This run uses the IHP SG13G2 PDK with a modified .lib file. The gates' delay, capacitance and power values were changed, so the results differ from those of the original IHP SG13G2. The other PDK files (.lef, .gds, wire RC) are unchanged.

## src/rtl/bad_apple_pkg.sv

```systemverilog
// Shared frame geometry and frame-writer state encoding for the bad-apple
// video path; VGA_top takes its frame dimensions from here as well.
package bad_apple_pkg;

  localparam int FRAME_W     = 480;
  localparam int FRAME_H     = 360;
  localparam int WORD_W      = 16;
  localparam int FRAME_WORDS = FRAME_W * FRAME_H / WORD_W;

  typedef enum logic [1:0] {
    IDLE    = 2'd0,
    FILL    = 2'd1,
    PENDING = 2'd2
  } fbw_state_t;

endpackage

```

## src/rtl/bit_packer.sv

```systemverilog
// Serial-to-parallel packer: shifts accepted bits in MSB-first and flags the
// cycle in which the incoming bit completes a word.
module bit_packer #(
  parameter int WORD_W = 16
) (
  input  logic              clk,
  input  logic              reset,
  input  logic              bit_in,
  input  logic              bit_valid,
  input  logic              clear,
  output logic [WORD_W-1:0] word_out,
  output logic              word_valid
);

  localparam int CNT_W = $clog2(WORD_W);

  // Only WORD_W-1 bits need storing; the completing bit arrives live.
  logic [WORD_W-2:0] shift;
  logic [CNT_W-1:0]  bit_cnt;

  assign word_out   = {shift, bit_in};
  assign word_valid = bit_valid && (bit_cnt == CNT_W'(WORD_W - 1));

  always_ff @(posedge clk) begin
    if (reset || clear) begin
      shift   <= '0;
      bit_cnt <= '0;
    end else if (bit_valid) begin
      shift   <= word_out[WORD_W-2:0];
      bit_cnt <= bit_cnt + 1'b1;
    end
  end

endmodule

```

## src/rtl/frame_bank_writer.sv

```systemverilog
// Packs the serial video stream into RAM words, fills the back bank of a
// double-buffered frame memory and swaps banks on the next VGA vsync.
module frame_bank_writer #(
  parameter int FRAME_W     = bad_apple_pkg::FRAME_W,
  parameter int FRAME_H     = bad_apple_pkg::FRAME_H,
  parameter int WORD_W      = bad_apple_pkg::WORD_W,
  parameter int FRAME_WORDS = FRAME_W * FRAME_H / WORD_W,
  parameter int ADDR_W      = $clog2(FRAME_WORDS)
) (
  input  logic              CLK_40,
  input  logic              reset,
  input  logic              received_bit,
  input  logic              bit_valid,
  input  logic              video_data_ready,
  input  logic              vga_vsync_pulse,
  output logic              wr_en,
  output logic              wr_bank,
  output logic [ADDR_W-1:0] wr_addr,
  output logic [WORD_W-1:0] wr_data,
  output logic              display_bank,
  output logic              frame_done,
  output logic              short_frame,
  output logic              overrun
);

  import bad_apple_pkg::*;

  localparam logic [ADDR_W-1:0] LAST_WORD = ADDR_W'(FRAME_WORDS - 1);

  fbw_state_t        state, state_nx;
  logic              vdr_prev;
  logic              rise;
  logic              accept, clear;
  logic              word_valid;
  logic [WORD_W-1:0] word_out;
  logic [ADDR_W-1:0] word_cnt, word_cnt_nx;
  logic              issue, swap, short_nx, overrun_nx;

  assign rise    = video_data_ready && !vdr_prev;
  assign wr_bank = ~display_bank;

  bit_packer #(
    .WORD_W(WORD_W)
  ) u_packer (
    .clk       (CLK_40),
    .reset     (reset),
    .bit_in    (received_bit),
    .bit_valid (accept),
    .clear     (clear),
    .word_out  (word_out),
    .word_valid(word_valid)
  );

  always_ff @(posedge CLK_40) begin
    if (reset) state <= IDLE;
    else       state <= state_nx;
  end

  always_comb begin
    state_nx    = state;
    word_cnt_nx = word_cnt;
    accept      = 1'b0;
    clear       = 1'b0;
    issue       = 1'b0;
    swap        = 1'b0;
    short_nx    = 1'b0;
    overrun_nx  = 1'b0;
    case (state)
      IDLE: begin
        word_cnt_nx = '0;
        if (rise) begin
          state_nx = FILL;
          accept   = bit_valid;
        end else begin
          clear = 1'b1;
        end
      end
      FILL: begin
        if (!video_data_ready) begin
          // A falling ready wins over a word-completing bit: nothing written.
          short_nx    = 1'b1;
          clear       = 1'b1;
          word_cnt_nx = '0;
          state_nx    = IDLE;
        end else begin
          accept = bit_valid;
          if (word_valid) begin
            issue = 1'b1;
            if (word_cnt == LAST_WORD) begin
              word_cnt_nx = '0;
              state_nx    = PENDING;
            end else begin
              word_cnt_nx = word_cnt + 1'b1;
            end
          end
        end
      end
      PENDING: begin
        clear      = 1'b1;
        overrun_nx = bit_valid;
        if (vga_vsync_pulse) begin
          swap     = 1'b1;
          state_nx = IDLE;
        end
      end
      default: begin
        clear    = 1'b1;
        state_nx = IDLE;
      end
    endcase
  end

  // Registered outputs: write port, bank select and status pulses.
  always_ff @(posedge CLK_40) begin
    if (reset) begin
      vdr_prev     <= 1'b0;
      word_cnt     <= '0;
      display_bank <= 1'b0;
      wr_en        <= 1'b0;
      wr_addr      <= '0;
      wr_data      <= '0;
      frame_done   <= 1'b0;
      short_frame  <= 1'b0;
      overrun      <= 1'b0;
    end else begin
      vdr_prev     <= video_data_ready;
      word_cnt     <= word_cnt_nx;
      display_bank <= display_bank ^ swap;
      wr_en        <= issue;
      frame_done   <= swap;
      short_frame  <= short_nx;
      overrun      <= overrun_nx;
      if (issue) begin
        wr_addr <= word_cnt;
        wr_data <= word_out;
      end
    end
  end

endmodule
```

## config.mk

```make
export PLATFORM = ihp-sg13g2
export DESIGN_NAME = frame_bank_writer
export DESIGN_NICKNAME = d
export VERILOG_FILES = /design/src/rtl/bad_apple_pkg.sv /design/src/rtl/bit_packer.sv /design/src/rtl/frame_bank_writer.sv
export SDC_FILE = /design/constraint.sdc
export NUM_CORES = 1
export LEC_CHECK = 0
export ABC_AREA = 1
export BUFFER_PORTS_ARGS = -buffer_cell sg13g2_buf_4
export CORE_MARGIN = 20
export CORE_UTILIZATION = 40
export CTS_BUF_LIST = sg13g2_buf_4 sg13g2_buf_8
export CTS_CLUSTER_SIZE = 7
export DETAILED_ROUTE_END_ITERATION = 6
export LIB_FILES = /design/modified/sg13g2_stdcell_typ_1p20V_25C.lib
export PLACE_DENSITY = 0.67
export SETUP_SLACK_MARGIN = 0.15
export SYNTH_ARGS = -nofsm -noshare
export SYNTH_HDL_FRONTEND = slang
export SYNTH_SLANG_ARGS = --single-unit
export TNS_END_PERCENT = 100
```

## constraint.sdc

```tcl
create_clock -name CLK_40 -period 1.73 [get_ports CLK_40]
set_clock_uncertainty 0.2 [all_clocks]
set_input_delay 0.173 -clock CLK_40 [delete_from_list [all_inputs] [get_ports CLK_40]]
set_output_delay 0.173 -clock CLK_40 [all_outputs]
set_load 0.02 [all_outputs]
```

## ihp-sg13g2_excerpts/config.mk

```make
# Some lines of ihp-sg13g2/config.mk
# The design's config.mk overrides what is set with ?=.
export DONT_USE_CELLS += \
sg13g2_lgcp_1 \
sg13g2_sighold \
sg13g2_slgcp_1 \
sg13g2_dfrbp_2
export CORE_MARGIN ?= 17.5
export PLACE_DENSITY ?= 0.65
export MIN_ROUTING_LAYER    ?= Metal2
export MAX_ROUTING_LAYER    ?= Metal5
```

## ihp-sg13g2_excerpts/tech.lef

```lef
# Some lines of ihp-sg13g2/lef/sg13g2_tech.lef
LAYER Metal2
  TYPE ROUTING ;
  DIRECTION VERTICAL ;
  PITCH 0.48 ;
  WIDTH 0.20 ;
END Metal2
LAYER Metal3
  TYPE ROUTING ;
  DIRECTION HORIZONTAL ;
  PITCH 0.42 ;
  WIDTH 0.20 ;
END Metal3
LAYER Metal4
  TYPE ROUTING ;
  DIRECTION VERTICAL ;
  PITCH 0.48 ;
  WIDTH 0.20 ;
END Metal4
LAYER Metal5
  TYPE ROUTING ;
  DIRECTION HORIZONTAL ;
  PITCH 0.42 ;
  WIDTH 0.20 ;
END Metal5
# Some lines of ihp-sg13g2/lef/sg13g2_stdcell.lef
SITE CoreSite
  CLASS CORE ;
  SIZE 0.48 BY 3.78 ;
END CoreSite
```

## ihp-sg13g2_excerpts/setRC.tcl

```tcl
# Some lines of ihp-sg13g2/setRC.tcl
# kohm/um and pF/um, for estimates until the routed wires are extracted.
set_layer_rc -layer Metal2 -resistance 2.53519E-03 -capacitance 1.69121E-04
set_layer_rc -layer Metal3 -resistance 1.54329E-03 -capacitance 1.82832E-04
set_layer_rc -layer Metal4 -resistance 6.31424E-04 -capacitance 1.66454E-04
set_layer_rc -layer Metal5 -resistance 6.84051E-04 -capacitance 8.57431E-05
set_wire_rc -signal -resistance 2.07259E-03 -capacitance 1.73072E-04
set_wire_rc -clock -resistance 2.48603E-03 -capacitance 1.44812E-04
```

## ihp-sg13g2_excerpts/modified/cells.lib

```liberty
/* modified .lib: these are not the original PDK's values */
/* Excerpt of the modified library that the flow read. Cells: for some kinds of gate, the type with
   the most instances after synthesis of the first run. Some cells of the worst setup path after
   synthesis of the first run are included. Delay tables are given for some arcs of that path, cut
   to the rows and columns near its slews and loads. The other tables are samples, cut to their
   first index points. Everything else is left out. */
/* /design/modified/sg13g2_stdcell_typ_1p20V_25C.lib (modified) */
library (sg13g2_stdcell_typ_1p20V_25C) {
  delay_model : table_lookup;
  capacitive_load_unit (1,pf);
  leakage_power_unit : "1pW";
  time_unit : "1ns";
  voltage_unit : "1V";
  input_threshold_pct_fall : 50;
  input_threshold_pct_rise : 50;
  nom_voltage : 1.2;
  output_threshold_pct_fall : 50;
  output_threshold_pct_rise : 50;
  slew_lower_threshold_pct_fall : 20;
  slew_lower_threshold_pct_rise : 20;
  slew_upper_threshold_pct_fall : 80;
  slew_upper_threshold_pct_rise : 80;
  power_lut_template (POWER_7x7ds1) {
    variable_1 : input_transition_time;
    variable_2 : total_output_net_capacitance;
  }
  lu_table_template (TIMING_DELAY_7x7ds1) {
    variable_1 : input_net_transition;
    variable_2 : total_output_net_capacitance;
  }
  power_lut_template (passive_POWER_7x1ds1) {
    variable_1 : input_transition_time;
  }
  cell (sg13g2_a21oi_1) {
    area : 9.072;
    cell_leakage_power : 92.7264;
    pin (Y) {
      direction : "output";
      function : "!((A1*A2)+B1)";
      timing () {
        related_pin : "A2";
        timing_sense : negative_unate;
        timing_type : combinational;
        cell_fall (TIMING_DELAY_7x7ds1) {
          index_1 ("0.0186, 0.0966");
          index_2 ("0.001, 0.0234, 0.039");
          values ( \
            "0.0389165, 0.123036, 0.180005", \
            "0.0645474, 0.156269, 0.21371" \
          );
        }
      }
      internal_power () {
        related_pin : "B1";
        rise_power (POWER_7x7ds1) {
          index_1 ("0.0186, 0.0966");
          index_2 ("0.001, 0.0234");
          values ( \
            "0.00266778, 0.00320006", \
            "0.00259707, 0.00290401" \
          );
        }
      }
    }
    pin (A1) {
      direction : "input";
      capacitance : 0.00298378;
    }
    pin (A2) {
      direction : "input";
      capacitance : 0.003019;
    }
    pin (B1) {
      direction : "input";
      capacitance : 0.00284951;
    }
  }
  cell (sg13g2_and3_1) {
    area : 12.7008;
    cell_leakage_power : 70.3978;
    pin (X) {
      direction : "output";
      function : "(A*B*C)";
      timing () {
        related_pin : "A";
        timing_sense : positive_unate;
        timing_type : combinational;
        cell_rise (TIMING_DELAY_7x7ds1) {
          index_1 ("0.0186, 0.0966, 0.174");
          index_2 ("0.001, 0.0234, 0.039");
          values ( \
            "0.102486, 0.188679, 0.238797", \
            "0.138738, 0.225513, 0.275959", \
            "0.165128, 0.253652, 0.304123" \
          );
        }
      }
    }
    pin (A) {
      direction : "input";
      capacitance : 0.00261179;
    }
    pin (B) {
      direction : "input";
      capacitance : 0.00258984;
    }
    pin (C) {
      direction : "input";
      capacitance : 0.00259815;
    }
  }
  cell (sg13g2_buf_1) {
    area : 7.2576;
    cell_leakage_power : 69.4997;
    pin (X) {
      direction : "output";
      function : "A";
    }
    pin (A) {
      direction : "input";
      capacitance : 0.00310084;
    }
  }
  cell (sg13g2_buf_4) {
    area : 14.5152;
    pin (X) {
      direction : "output";
      function : "A";
      timing () {
        related_pin : "A";
        timing_sense : positive_unate;
        timing_type : combinational;
        cell_rise (TIMING_DELAY_7x7ds1) {
          index_1 ("0.0966, 0.174, 0.3294");
          index_2 ("0.001, 0.0936");
          values ( \
            "0.0754165, 0.126867", \
            "0.0951862, 0.148294", \
            "0.124631, 0.181333" \
          );
        }
      }
    }
    pin (A) {
      direction : "input";
      capacitance : 0.00507195;
    }
  }
  cell (sg13g2_dfrbpq_1) {
    area : 48.9888;
    cell_leakage_power : 255.258;
    pin (Q) {
      direction : "output";
      function : "IQ";
      timing () {
        related_pin : "CLK";
        timing_sense : non_unate;
        timing_type : rising_edge;
        cell_fall (TIMING_DELAY_7x7ds1) {
          index_1 ("0.0186, 0.0966, 0.174");
          index_2 ("0.0234, 0.039");
          values ( \
            "0.140109, 0.1633", \
            "0.165392, 0.188674", \
            "0.182312, 0.205569" \
          );
        }
      }
    }
    pin (CLK) {
      direction : "input";
      capacitance : 0.00337901;
      internal_power () {
        rise_power (passive_POWER_7x1ds1) {
          index_1 ("0.0186, 0.0966");
          values ( \
            "0.0104945, 0.0101275" \
          );
        }
      }
    }
    pin (D) {
      direction : "input";
      capacitance : 0.00173194;
    }
    pin (RESET_B) {
      direction : "input";
      capacitance : 0.00620573;
    }
    ff (IQ,IQN) {
      clear : "RESET_B'";
      clocked_on : "CLK";
      next_state : "D";
    }
  }
  cell (sg13g2_inv_1) {
    area : 5.4432;
    cell_leakage_power : 34.6518;
    pin (Y) {
      direction : "output";
      function : "!(A)";
      timing () {
        related_pin : "A";
        timing_sense : negative_unate;
        timing_type : combinational;
        cell_fall (TIMING_DELAY_7x7ds1) {
          index_1 ("0.0186, 0.0966, 0.174");
          index_2 ("0.001, 0.0234");
          values ( \
            "0.0198838, 0.0721482", \
            "0.0396842, 0.11785", \
            "0.0504068, 0.151895" \
          );
        }
      }
    }
    pin (A) {
      direction : "input";
      capacitance : 0.00387106;
    }
  }
  cell (sg13g2_nand2_1) {
    area : 7.2576;
    cell_leakage_power : 40.6228;
    pin (Y) {
      direction : "output";
      function : "!(A*B)";
      timing () {
        related_pin : "A";
        timing_sense : negative_unate;
        timing_type : combinational;
        cell_fall (TIMING_DELAY_7x7ds1) {
          index_1 ("0.0186, 0.0966, 0.174");
          index_2 ("0.001, 0.0234, 0.039");
          values ( \
            "0.0292448, 0.120418, 0.182247", \
            "0.0513433, 0.160631, 0.223272", \
            "0.0637995, 0.195162, 0.262084" \
          );
        }
      }
    }
    pin (A) {
      direction : "input";
      capacitance : 0.00328996;
    }
    pin (B) {
      direction : "input";
      capacitance : 0.00339506;
    }
  }
  cell (sg13g2_nor2_1) {
    area : 7.2576;
    cell_leakage_power : 57.2172;
    pin (Y) {
      direction : "output";
      function : "!(A+B)";
      timing () {
        related_pin : "B";
        timing_sense : negative_unate;
        timing_type : combinational;
        cell_rise (TIMING_DELAY_7x7ds1) {
          index_1 ("0.0186, 0.0966, 0.174");
          index_2 ("0.001, 0.0234");
          values ( \
            "0.0262283, 0.124234", \
            "0.0431555, 0.150359", \
            "0.0522989, 0.174972" \
          );
        }
      }
      internal_power () {
        related_pin : "B";
        rise_power (POWER_7x7ds1) {
          index_1 ("0.0186, 0.0966");
          index_2 ("0.001, 0.0234");
          values ( \
            "0.00242614, 0.00287993", \
            "0.00233554, 0.00260482" \
          );
        }
      }
    }
    pin (A) {
      direction : "input";
      capacitance : 0.00416573;
    }
    pin (B) {
      direction : "input";
      capacitance : 0.00399911;
    }
  }
  cell (sg13g2_o21ai_1) {
    area : 9.072;
    cell_leakage_power : 74.7176;
    pin (Y) {
      direction : "output";
      function : "!((A1+A2)*B1)";
      timing () {
        related_pin : "A1";
        timing_sense : negative_unate;
        timing_type : combinational;
        cell_rise (TIMING_DELAY_7x7ds1) {
          index_1 ("0.0186, 0.0966, 0.174");
          index_2 ("0.001, 0.0234, 0.039");
          values ( \
            "0.0775361, 0.259407, 0.383941", \
            "0.110604, 0.296997, 0.42186", \
            "0.132105, 0.329167, 0.454487" \
          );
        }
      }
    }
    pin (A1) {
      direction : "input";
      capacitance : 0.00337155;
    }
    pin (A2) {
      direction : "input";
      capacitance : 0.0033406;
    }
    pin (B1) {
      direction : "input";
      capacitance : 0.00320963;
    }
  }
  cell (sg13g2_tiehi) {
    area : 7.2576;
    cell_leakage_power : 56.3241;
    pin (L_HI) {
      direction : "output";
      function : "1";
    }
  }
}
```

# results with the modified .lib
Word level (Yosys, flattened, before mapping)

Cells that the tools add are included.
Widths: inputs -> output; s select.

Bits in registers: 71
Input bits: 6
Output and inout port bits: 36
Logic and storage cells: 57

Add/sub/neg operators: 2
Eq/ne operators: 8
Multiplexer cells: 21
Bitwise operators: 4
Reduce and logical (&&, ||, !) cells: 10

Operator list:

| operator              | count |
|---|---|
| $mux 14               | 3 |
| $pmux 14 s2           | 1 |
| $add 14x1->14 const B | 1 |
| $eq 14x14->1 const B  | 1 |
| $mux 2                | 5 |
| $mux 1                | 9 |
| $pmux 2 s3            | 1 |
| $add 4x1->4 const B   | 1 |
| $eq 4x4->1 const B    | 1 |
| $ne 2x2->1 const B    | 2 |
| $pmux 1 s2            | 2 |
| $reduce_and 4->1      | 1 |
| $reduce_or 2->1       | 2 |
| $ne 3x2->1 const B    | 1 |
| $ne 3x3->1 const B    | 1 |
| $not 1->1             | 3 |
| $eq 2x1->1 const B    | 1 |
| $eq 2x2->1 const B    | 1 |
| $logic_and 1x1->1     | 2 |
| $logic_not 2->1       | 1 |
| $reduce_and 2->1      | 1 |
| $reduce_bool 2->1     | 1 |
| $logic_not 1->1       | 1 |
| $logic_or 1x1->1      | 1 |
| $xor 1x1->1           | 1 |

Logic depth before layout (Yosys ltp)

Gate-level depths: netlist of the first run.

Depth after elaboration: 8
Depth in mapped cells: 11

Hierarchy

Synthesis of the first run repeated with hierarchy kept, for this count alone.

Cells, all modules: 361
Area total of the unflattened synthesis: 5858.7 um^2

By module, submodules not included:

| module            | instances | cells an instance | area an instance (um^2) |
|---|---|---|---|
| frame_bank_writer | 1         | 272               | 4314.6 |
| bit_packer        | 1         | 89                | 1544.1 |

Worst setup path before layout of the first run

No wires, ideal clock.

Kind: reg-to-reg
From: register state[1]
To: register wr_addr[0]
Library setup time: 0.080 ns
Arrival time: 0.857 ns
Required time: 1.450 ns
Slack: 0.593 ns
Stages on the path, launching flop included: 9
Clock period less this slack: 1.137 ns
Cells stage by stage: dfrbpq_1 inv_1 nand2_1 nor3_2 inv_1 nor2_2 buf_4 a21oi_1 nor2_1

Cells in the longest elaborated chain, start to end: 6
Elaborated cells between the ends (all ways): 7
Those cells by class: eq/ne: 1; mux: 4; reduce/logical: 2

Ends and longest elaborated chain:

| what                                                 | line                     | source |
|---|---|---|
| start: declaration                                   | frame_bank_writer.sv:30  | `fbw_state_t state, state_nx;` |
| start signal: assignment                             | frame_bank_writer.sv:56  | `else state <= state_nx;` |
| $eq 2x1->1 / $logic_not 2->1 (equally long branches) | frame_bank_writer.sv:68  | `case (state)` |
| $pmux 1 s2                                           | frame_bank_writer.sv:68  |  |
| $logic_and 1x1->1                                    | bit_packer.sv:22         | `assign word_valid = bit_valid && (bit_cnt == CNT_W'(WORD_W - 1));` |
| $mux 1                                               | frame_bank_writer.sv:87  | `if (word_valid) begin` |
| $mux 1                                               | frame_bank_writer.sv:79  | `if (!video_data_ready) begin` |
| $mux 1 (*)                                           | frame_bank_writer.sv:68  |  |
| end signal: assignment                               | frame_bank_writer.sv:134 | `wr_addr <= word_cnt;` |
| end: declaration                                     | frame_bank_writer.sv:18  | `output logic [ADDR_W-1:0] wr_addr,` |

Mark *: on every way between the ends. The rest lies on a longest branch, timed or not.
A chain may end at the register's enable or synchronous reset.

Worst setup path after layout of the first run

From: register state[1]
To: register wr_data[5]

Cells in the longest elaborated chain, start to end: 6
Elaborated cells between the ends (all ways): 7
Those cells by class: eq/ne: 1; mux: 4; reduce/logical: 2

Ends and longest elaborated chain:

| what                                                 | line                     | source |
|---|---|---|
| $eq 2x1->1 / $logic_not 2->1 (equally long branches) | frame_bank_writer.sv:68  |  |
| $pmux 1 s2                                           | frame_bank_writer.sv:68  |  |
| $logic_and 1x1->1                                    | bit_packer.sv:22         |  |
| $mux 1                                               | frame_bank_writer.sv:87  |  |
| $mux 1                                               | frame_bank_writer.sv:79  |  |
| $mux 1 (*)                                           | frame_bank_writer.sv:68  |  |
| end signal: assignment                               | frame_bank_writer.sv:135 | `wr_data <= word_out;` |
| end: declaration                                     | frame_bank_writer.sv:19  | `output logic [WORD_W-1:0] wr_data,` |

Marked as above.

The excerpt's cells in the synthesized netlist of the first run

Instances and area:

| cell             | count | total area (um^2) |
|---|---|---|
| dfrbpq_1         | 71    | 3478.2 |
| nor2_1           | 71    | 515.3 |
| a21oi_1          | 56    | 508.0 |
| inv_1            | 36    | 196.0 |
| o21ai_1          | 13    | 117.9 |
| nand2_1          | 11    | 79.8 |
| buf_1            | 8     | 58.1 |
| buf_4            | 3     | 43.5 |
| and3_1           | 1     | 12.7 |
| tiehi            | 1     | 7.3 |
| other types (14) | 96    | 974.3 |
| total            | 367   | 5991.1 |

Slew, load and delay along the worst setup path after synthesis of the first run

No wires, ideal clock.

Kind: reg-to-reg
Clock arrival at the launching flip-flop: 0.0000 ns

Arcs:

| cell     | pins   | edges      | slew at the input (ns) | output load (pF) | cell delay (ns) |
|---|---|---|---|---|---|
| dfrbpq_1 | CLK->Q | rise->fall | 0.0000                 | 0.0364           | 0.1534 |
| inv_1    | A->Y   | fall->rise | 0.0786                 | 0.0105           | 0.0703 |
| nand2_1  | A->Y   | rise->fall | 0.0605                 | 0.0160           | 0.1087 |
| nor3_2   | A->Y   | fall->rise | 0.1018                 | 0.0119           | 0.1076 |
| inv_1    | A->Y   | rise->fall | 0.0841                 | 0.0112           | 0.0703 |
| nor2_2   | B->Y   | fall->rise | 0.0520                 | 0.0516           | 0.1456 |
| buf_4    | A->X   | rise->rise | 0.1686                 | 0.0306           | 0.1108 |
| a21oi_1  | A2->Y  | rise->fall | 0.0356                 | 0.0039           | 0.0556 |
| nor2_1   | B->Y   | fall->rise | 0.0446                 | 0.0017           | 0.0351 |

Arrival time: 0.8573 ns
Required time: 1.4502 ns
Slack: 0.5929 ns

# results with the modified .lib
==> results of run 1 <==
-- cells in the final DEF (no fill, tap or decap), types with 3 or more instances in the layout --
cell type and instances:
dlygate4sd3_1 5, nand3_1 8, inv_1 45, o21ai_1 13, tiehi 71, nor2b_1 38
nor2_2 4, nor4_1 3, nor3_1 24, nor2_1 71, nand2_1 11, buf_8 16
buf_1 24, inv_4 3, nor2b_2 4, a21oi_1 56, dfrbpq_1 71, buf_4 42
-- stage by stage --
stage	std cells	instance area (um^2)	total power (W)	setup slack [ns]	hold slack [ns]
after floorplan	437	6500	0.00225	0.593	0.00427
after global routing	518	7610	0.00373	0.181	0.0338
after global placement	487	7090	0.00228	0.371	0.0148
after detailed placement	487	7090	0.00228	0.327	0.0185
final	518	7610	0.00362	0.326	0.0229
after CTS	518	7610	0.00364	0.322	0.0239
-- metal layers --
metal,vias to the layer above,routed length (um),track usage
Metal5,-,0,0
Metal4,0,114,0.000348
Metal3,24,4320,0.0887
Metal2,1120,5360,0.133
Metal1,1468,-,-
-- final cells by class --
class	count	share of cell area
clock buffer	17	0.0515
sequential	71	0.457
multi-input combinational	240	0.274
timing repair buffer	70	0.112
inverter	40	0.0310
clock inverter	9	0.00644
tie	71	0.0677
-- registers in the layout, indices dropped and copies added (netlist names) --
register / cells
display_bank: 1
frame_done: 1
overrun: 1
short_frame: 1
state: 2
u_packer.bit_cnt: 4
u_packer.shift: 15
vdr_prev: 1
word_cnt: 14
wr_addr: 14
wr_data: 16
wr_en: 1
-- worst max-delay path by stage --
stage                     slack (ns)           to  startpoint
after CTS                       0.32  wr_data[11]    state[1]
after global routing            0.18  wr_data[13]    state[1]
final                           0.33   wr_data[5]    state[1]
after detailed placement        0.33   wr_data[5]    state[1]
after floorplan                 0.59   wr_addr[0]    state[1]
after global placement          0.37  wr_data[13]    state[1]
-- worst max-delay path: stages (launching register included) --
cell and delay [ns]:
dfrbpq_1 0.17, inv_1 0.10, nand2_1 0.14, nor3_2 0.12, inv_1 0.08, nor2_2 0.12
buf_1 0.14, buf_1 0.13, nor2b_1 0.04, a21oi_1 0.07, nor2_1 0.03
-- cells by family after synthesis --
family / after synthesis / share of synthesized area
flip-flops: 71 / 0.581
other: 1 / 0.00121
AND/OR/NAND/NOR: 171 / 0.244
AO/OA/AOI/OAI: 69 / 0.104
buffers and inverters: 55 / 0.0697
-- power groups by stage --
stage / sequential, W / combinational (W) / clock, W
3_3_place_gp: 0.00216 / 0.000119 / 0
5_1_grt: 0.00215 / 0.000149 / 0.00143
2_1_floorplan: 0.00216 / 0.0000891 / 0
6_report: 0.00215 / 0.000133 / 0.00134
3_5_place_dp: 0.00216 / 0.000122 / 0
4_1_cts: 0.00215 / 0.000131 / 0.00137
==> results.py, run 1 <==
metrics = {
    "placed_design": {
        "numPortBuffers": 41,
        "gp_congestion": 0.482,
        "dp_hpwl_um": 7580,
    },
    "sta": {
        "setup_viol": 0,
        "fin_crit_sh": 0.812,
        "grt_setup_unrepaired": "false",
        "drv_slew": 0,
        "max_slew.worst_pin.slew_ns": 0.208,
        "setup_tns_ns": 0,
        "drv_fanout": 1,
        "period_needed_ns": 1.40,
        "fmax_ghz": 0.712,
        "maxSlewHeadroom": 0.917,
        "hold_viol_final": 0,
    },
    "global_routing": {
        "grt_overflow": 0,
        "grt_max_degree": 17,
        "first_global_vias": 2714,
        "grt_usage": 0.0543,
        "grt_pass1_wl_um": 16400,
        "antenna_found_initial": 0,
    },
    "setup_path": {
        "critPathCaptureType": "flop",
        "r2r_cells": 10,
        "critical_path_class": "reg -> reg",
        "critPathLaunchType": "flop",
        "r2r_end": "wr_data[5]",
        "r2r_start": "state[1]",
        "cp_data_arrival_time_ns": 1.37,
        "crit_required_ns": 1.70,
        "r2r_slack_ns": 0.33,
        "path_max_fanout": 8,
    },
    "detailed_routing": {
        "drtPass1Iterations": 4,
        "first_iter_violations": 64,
        "remaining_drc_errors": 0,
        "via_per_inst": 5.04,
        "vias": 2612,
        "wl_um": 9790,
        "post_drt_wl_per_cell_um": 18.9,
        "drtAntennaViolNets": 0,
    },
    "cells_and_area": {
        "area_growth_pct": 27.0,
        "antenna_cells": 0,
        "num-fill-cells": 808,
        "nNetsFinal": 517,
        "multi_input_area_mm2": 0.00209,
        "drive_gt1_frac": 0.147,
        "seqCellArea_mm2": 0.00348,
        "utilization": 0.533,
    },
    "clock_network": {
        "cts_buffers": 17,
        "cts_root_buf": "buf_4",
        "clock_latency_ns": 0.25,
        "ctsResizeCount": 0,
        "clockBufferDepth": 2,
        "clkTransAtPathRegs_ns": 0.02,
        "cts-htree-levels": 4,
        "clock-sinks": 71,
        "cts_tree": "built",
        "cts_setup_buffers": 0,
        "holdBufCountCts": 5,
    },
    "power": {
        "peakVddDrop_v": 0.00729,
        "pwr-share-comb": 0.037,
        "p_seq_frac": 0.593,
        "p_int_w": 0.00297,
        "p_clk_frac": 0.370,
        "power.density_mw_per_mm2": 476,
        "power_leakage_nw": 408,
        "sw_frac_of_total": 0.179,
        "p_switching_w": 0.000648,
    },
    "logic_synthesis": {
        "synth_seq_area_share": 0.581,
        "synth_area_mm2": 0.00599,
        "ys_seq_elements": 71,
        "yosys_most_used_dff": "dfrbpq_1",
        "synthCells": 367,
        "synth_top_area_frac": 0.581,
        "yosysWarnings": 1,
        "yosys.area.top_type": "dfrbpq_1",
        "post_synth.cell_area_avg_um2": 16.3,
        "netlist_top_cells_area": "dfrbpq_1 58%, nor2_1 8.6%, a21oi_1 8.5%",
        "synth_common_cells": "71 x dfrbpq_1, 71 x nor2_1, 56 x a21oi_1, 38 x nor2b_1, 36 x inv_1",
        "synth_cell_types": 24,
    },
    "min_path": {
        "hp-start": "u_packer.shift[4]",
        "hp-class": "reg -> reg",
        "hold_path_end": "u_packer.shift[5]",
        "min_path_cells": 2,
    },
    "floorplanning": {
        "ioPinCount": 42,
        "dieArea_mm2": 0.0264,
        "start_util": 0.419,
        "core-area_mm2": 0.0143,
        "die_w_um": 162,
        "nWellTaps": 0,
        "num_rows": 31,
        "fp.dieH_um": 162,
    },
    "run_status": {
        "status": "finished, violations left",
        "failed_checks": "fanout limit",
    },
    "flow_run": {
        "drv_cap": 0,
    },
}
Power figures use the tool's default switching activity.
==> run 2, diff against run 1 <==
- ABC_AREA: 1 -> 0
- PLACE_DENSITY: 0.67 -> 0.69
- clock period: 1.73 -> 1.2 ns (I/O delays scaled with it)
# results with the modified .lib
==> results.py, run 2 <==
metrics = {
    "clock_network": {
        "cts_root_buf": "buf_4",
        "clockBufferDepth": 2,
        "clkTransAtPathRegs_ns": 0.02,
        "cts-htree-levels": 4,
        "clock-sinks": 71,
        "cts_buffers": 17,
        "cts_tree": "built",
        "clock_latency_ns": 0.24,
    },
    "global_routing": {
        "antenna_found_initial": 0,
        "first_global_vias": 2788,
        "grt_pass1_wl_um": 17700,
        "grt_usage": 0.0596,
        "grt_overflow": 0,
        "grt_max_degree": 17,
    },
    "sta": {
        "setup_tns_ns": 0,
        "fmax_ghz": 0.867,
        "setup_viol": 0,
        "fin_ws_ns": 0.0471,
        "drv_slew": 0,
        "hold_viol_final": 0,
        "fin_crit_sh": 0.961,
        "period_needed_ns": 1.15,
        "grt_setup_unrepaired": "true",
        "drv_fanout": 1,
        "max_slew.worst_pin.slew_ns": 0.171,
        "maxSlewHeadroom": 0.932,
    },
    "setup_path": {
        "r2r_slack_ns": 0.05,
        "startpoint": "u_packer.bit_cnt[2]",
        "path_max_fanout": 8,
        "r2r_end": "wr_addr[7]",
        "path_delay_family": "simple AND/OR/NAND/NOR gates",
        "critPathMaxStageDelay_ns": 0.22,
        "r2r_cells": 8,
        "cp_num_buf_inv": 3,
        "crit_chain": "and4_1, buf_2, nand2_2, or2_2, buf_8, buf_4, nand2_1, a21oi_2",
        "critPathCaptureType": "flop",
        "critPathLaunchType": "flop",
        "crit_required_ns": 1.16,
        "cp_data_arrival_time_ns": 1.12,
        "critical_path_class": "reg -> reg",
        "slowest_stage": "and4_1",
        "r2r_start": "u_packer.bit_cnt[2]",
    },
    "logic_synthesis": {
        "synth_seq_area_share": 0.598,
        "ys_seq_elements": 71,
        "synth_top_area_frac": 0.598,
        "synth_cell_types": 28,
        "netlist_top_cells_area": "dfrbpq_1 60%, nand2_1 12%, a21oi_1 8.6%",
        "post_synth.cell_area_avg_um2": 17.0,
        "synthCells": 342,
        "synth_area_mm2": 0.00582,
        "yosysMostFrequentCell": "nand2_1",
        "yosys.area.top_type": "dfrbpq_1",
        "yosys_most_used_dff": "dfrbpq_1",
        "synth_common_cells": "97 x nand2_1, 71 x dfrbpq_1, 55 x a21oi_1, 22 x nor2_1",
        "yosysWarnings": 1,
    },
    "placed_design": {
        "gp_congestion": 0.481,
        "numPortBuffers": 41,
        "pre_cts_slack_ns": -0.0325,
        "dp_hpwl_um": 7900,
        "dp.cells": 473,
    },
    "detailed_routing": {
        "drtPass1Iterations": 4,
        "drtAntennaViolNets": 0,
        "wl_metal4_um": 242,
        "via_per_inst": 5.18,
        "post_drt_wl_per_cell_um": 20.9,
        "routedLengthmetal2_um": 6570,
        "vias": 2757,
        "dr_wl_metal3_um": 4320,
        "first_iter_violations": 101,
        "wl_um": 11100,
        "remaining_drc_errors": 0,
    },
    "cells_and_area": {
        "layout_common_cells": "71 x tiehi, 65 x dfrbpq_1, 57 x nand2_1, 46 x buf_4, 41 x nand2_2",
        "top_register": "wr_data",
        "utilization": 0.599,
        "reg_top3": "wr_data x16, u_packer.shift x15",
        "nNetsFinal": 525,
        "antenna_cells": 0,
        "multi_input_area_mm2": 0.00248,
        "largest_reg_flops": 16,
        "stdcell_count": 532,
        "drive_gt1_frac": 0.325,
        "num-fill-cells": 721,
        "final_common_cell": "tiehi",
        "seqCellArea_mm2": 0.00349,
        "area_growth_pct": 44.6,
    },
    "floorplanning": {
        "dieArea_mm2": 0.0258,
        "die_w_um": 161,
        "nWellTaps": 0,
        "ioPinCount": 42,
        "start_util": 0.414,
        "num_rows": 31,
        "core-area_mm2": 0.0141,
        "fp.dieH_um": 161,
    },
    "power": {
        "power.density_mw_per_mm2": 617,
        "power.total_w": 0.00519,
        "peakVddDrop_v": 0.0143,
        "power_leakage_nw": 357,
    },
    "min_path": {
        "hp-class": "reg -> reg",
        "hold_path_end": "wr_data[15]",
        "min_path_cells": 2,
        "hp-start": "wr_data[15]",
    },
    "run_status": {
        "failed_checks": "fanout limit",
        "status": "finished, violations left",
    },
    "flow_run": {
        "drv_cap": 0,
    },
}
## run 2: cell count changes in the layout (fill, tap and decap cells not counted), moves of 13 or more
cell and delta:
nor2b_1 -32, a21oi_2 +30, nor3_1 -22, nand2_1 +46
nand2_2 +39, buf_2 +13, a21oi_1 -31, inv_1 -20
nor2_1 -53
## run 2: area by class of cell
type | count | area share
tie cells | 71 | 0.0612
clock buffers | 17 | 0.0466
inverters | 10 | 0.00647
repair buffers | 106 | 0.167
multi-input cells | 242 | 0.294
flip-flops and latches | 71 | 0.415
clock inverters | 15 | 0.00970
## run 2: timing repair
| item | 4_1_cts | 5_1_grt |
|---|---|---|
| setup buffers | 14 | 7 |
| pin swaps | 29 | 38 |
| hold buffers | 5 | 1 |
| setup endpoints to repair | 64 | 66 |
| hold endpoints to repair | 34 | 4 |
| gates resized for setup | 45 | 67 |
| cloned | 0 | 0 |
## run 2: power breakdown
| part | switching (W) | internal (W) |
|---|---|---|
| clock | 0.000808 | 0.00117 |
| combinational | 0.000104 | 0.0000520 |
| sequential | 0.00000481 | 0.00306 |
## run 2: tightest hold or removal path: cells and delay by family (launching register included)
family / cells / cell delay, ns
flip-flops: 1 / 0.13
AO/OA/AOI/OAI: 1 / 0.04
AND/OR/NAND/NOR: 1 / 0.03
## run 2: cells by family after synthesis
group | Yosys count | synth area share
and+or+nand+nor | 166 | 0.233
DFF | 71 | 0.598
AOI/OAI and AO/OA | 63 | 0.100
buffers and inverters | 28 | 0.0362
xor gates and xnor gates | 13 | 0.0324
other | 1 | 0.00125
## run 2: layer usage
layer,GRT usage,share of wire,vias up
Metal1,-,-,1497
Metal2,0.160,0.59,1209
Metal3,0.0872,0.39,49
Metal4,0,0.022,2
Metal5,0,0.00036,-
## run 2: per-stage QoR
step	instance area, um^2	hold WS (ns)
floorplan	6330	-0.0383
global placement	7110	0.0124
detailed placement	7110	0.0173
CTS	8010	0.00703
global route	8420	0.0274
finish	8420	0.0195
## run 2: how the worst max path moves through the flow
stage | end | slack, ns | depth (start not counted)
CTS | word_cnt[11] | 0.1 | 8
detailed placement | word_cnt[7] | -0.03 | 6
global route | word_cnt[13] | -0.008 | 8
floorplan | word_cnt[7] | 0.13 | 7
finish | wr_addr[7] | 0.05 | 8
global placement | word_cnt[7] | 0.02 | 6
==> run 3, diff against run 2 <==
- REMOVE_ABC_BUFFERS: not set -> 1
- SETUP_SLACK_MARGIN: 0.15 -> 0.4
# results with the modified .lib
==> results.py, run 3 (same netlist as run 2, synthesis figures left out) <==
metrics = {
    "run_status": {
        "status": "finished, violations left",
        "failed_checks": "hold timing, fanout limit",
    },
    "detailed_routing": {
        "dr_wl_metal3_um": 4400,
        "via_per_inst": 5.20,
        "drtPass1Iterations": 4,
        "wl_metal4_um": 379,
        "wl_um": 11800,
        "remaining_drc_errors": 0,
        "drtAntennaViolNets": 0,
        "first_iter_violations": 126,
        "routedLengthmetal2_um": 7050,
        "vias": 2794,
        "post_drt_wl_per_cell_um": 22.0,
    },
    "sta": {
        "period_needed_ns": 1.15,
        "setup_viol": 0,
        "fin_ws_ns": 0.0549,
        "fin_crit_sh": 0.954,
        "hold_viol_final": 9,
        "max_slew.worst_pin.slew_ns": 0.177,
        "holdWs_ns": -0.0396,
        "drv_fanout": 1,
        "fmax_ghz": 0.873,
        "setup_tns_ns": 0,
        "drv_slew": 0,
        "grt_setup_unrepaired": "true",
        "maxSlewHeadroom": 0.929,
    },
    "global_routing": {
        "antenna_found_initial": 0,
        "first_global_vias": 2818,
        "grt_usage": 0.0610,
        "grt_overflow": 0,
        "grt_max_degree": 17,
        "grt_pass1_wl_um": 17900,
    },
    "clock_network": {
        "cts_tree": "built",
        "clock_latency_ns": 0.25,
        "cts_buffers": 17,
        "cts_root_buf": "buf_4",
        "clockBufferDepth": 2,
        "clkTransAtPathRegs_ns": 0.02,
        "holdBufCountCts": 8,
        "clock-sinks": 71,
        "cts-htree-levels": 4,
    },
    "setup_path": {
        "startpoint": "u_packer.bit_cnt[2]",
        "cp_data_arrival_time_ns": 1.10,
        "path_max_fanout": 5,
        "critPathLaunchType": "flop",
        "critPathCaptureType": "flop",
        "crit_required_ns": 1.16,
        "r2r_start": "u_packer.bit_cnt[2]",
        "critical_path_class": "reg -> reg",
    },
    "power": {
        "power_leakage_nw": 337,
        "peakVddDrop_v": 0.00653,
        "power.density_mw_per_mm2": 590,
    },
    "placed_design": {
        "pre_cts_slack_ns": -0.0290,
        "gp_congestion": 0.479,
        "numPortBuffers": 41,
        "dp_hpwl_um": 7740,
        "dp.cells": 473,
    },
    "cells_and_area": {
        "reg_top3": "wr_data x16, u_packer.shift x15",
        "largest_reg_flops": 16,
        "layout_common_cells": "71 x tiehi, 65 x nand2_2, 50 x dfrbpq_1, 43 x a21oi_2, 43 x buf_4",
        "area_growth_pct": 51.3,
        "drive_gt1_frac": 0.434,
        "num-fill-cells": 699,
        "antenna_cells": 0,
        "final_common_cell": "tiehi",
        "nNetsFinal": 536,
        "stdcell_count": 537,
        "top_register": "wr_data",
    },
    "min_path": {
        "hp-start": "reset",
        "hp-class": "in -> reg",
    },
    "floorplanning": {
        "die_w_um": 161,
        "nWellTaps": 0,
        "ioPinCount": 42,
        "start_util": 0.414,
        "dieArea_mm2": 0.0258,
        "core-area_mm2": 0.0141,
        "fp.dieH_um": 161,
        "num_rows": 31,
    },
    "flow_run": {
        "drv_cap": 0,
    },
}
-- run 3: cell count changes in the layout (fill, tap and decap cells not counted), sizes merged --
cell / previous run / this run
inv: 25 / 19
dlygate4sd3: 6 / 8
buf: 117 / 126
-- run 3: where the power goes --
part	internal [W]	total (W)	switching, W
clock	0.00114	0.00192	0.000778
combinational	0.0000881	0.000213	0.000124
sequential	0.00306	0.00307	0.00000484
total	0.00429	0.00520	0.000907
-- run 3: worst paths after layout --
kind         cells past startpoint           endpoint  slack [ns]
max reg2reg                      7        word_cnt[9]        0.05
min                              5  u_packer.shift[3]       -0.04
min reg2reg                      2        wr_addr[12]        0.02
max                              7        word_cnt[9]        0.05
-- run 3: layout make-up --
type	instances	area, um^2	share of cell area
flip-flops and latches	71	3520	0.399
clock inverters	9	49.0	0.00556
inverters	10	58.1	0.00659
repair buffers	117	1640	0.186
clock buffers	17	392	0.0445
multi-input cells	242	2640	0.300
tie cells	71	515	0.0585
-- run 3: metrics by stage --
| step | hold slack, ns | instance area [um^2] | total power, W | util |
|---|---|---|---|---|
| 5_1_grt | -0.0248 | 8810 | 0.00534 | 0.626 |
| 3_3_place_gp | 0.0124 | 7090 | 0.00320 | 0.504 |
| 6_report | -0.0396 | 8810 | 0.00520 | 0.626 |
| 2_1_floorplan | -0.0433 | 6170 | 0.00315 | - |
| 3_5_place_dp | 0.0156 | 7090 | 0.00320 | 0.504 |
| 4_1_cts | -0.0441 | 8390 | 0.00522 | 0.596 |
-- run 3: critical path, stage by stage (launching register included) --
cell,delay (ns)
dfrbpq_2,0.12
and4_1,0.20
buf_2,0.07
nand2_2,0.08
buf_2,0.07
nor3_2,0.12
nand4_1,0.11
a21oi_1,0.09
-- run 3: repair_timing --
action / 4_1_cts / 5_1_grt
endpoints found under the hold margin: 34 / 5
setup buffers: 24 / 6
cloned: 0 / 0
pin swaps: 54 / 30
setup endpoints to repair: 70 / 79
resized for setup: 110 / 79
-- run 3: routing by layer --
metal   global-route usage  share of wire  vias to the layer above
Metal4            0.000703          0.032                        0
Metal3              0.0840           0.37                       53
Metal5                   0              0                        -
Metal1                   -              -                     1505
Metal2               0.170           0.60                     1236
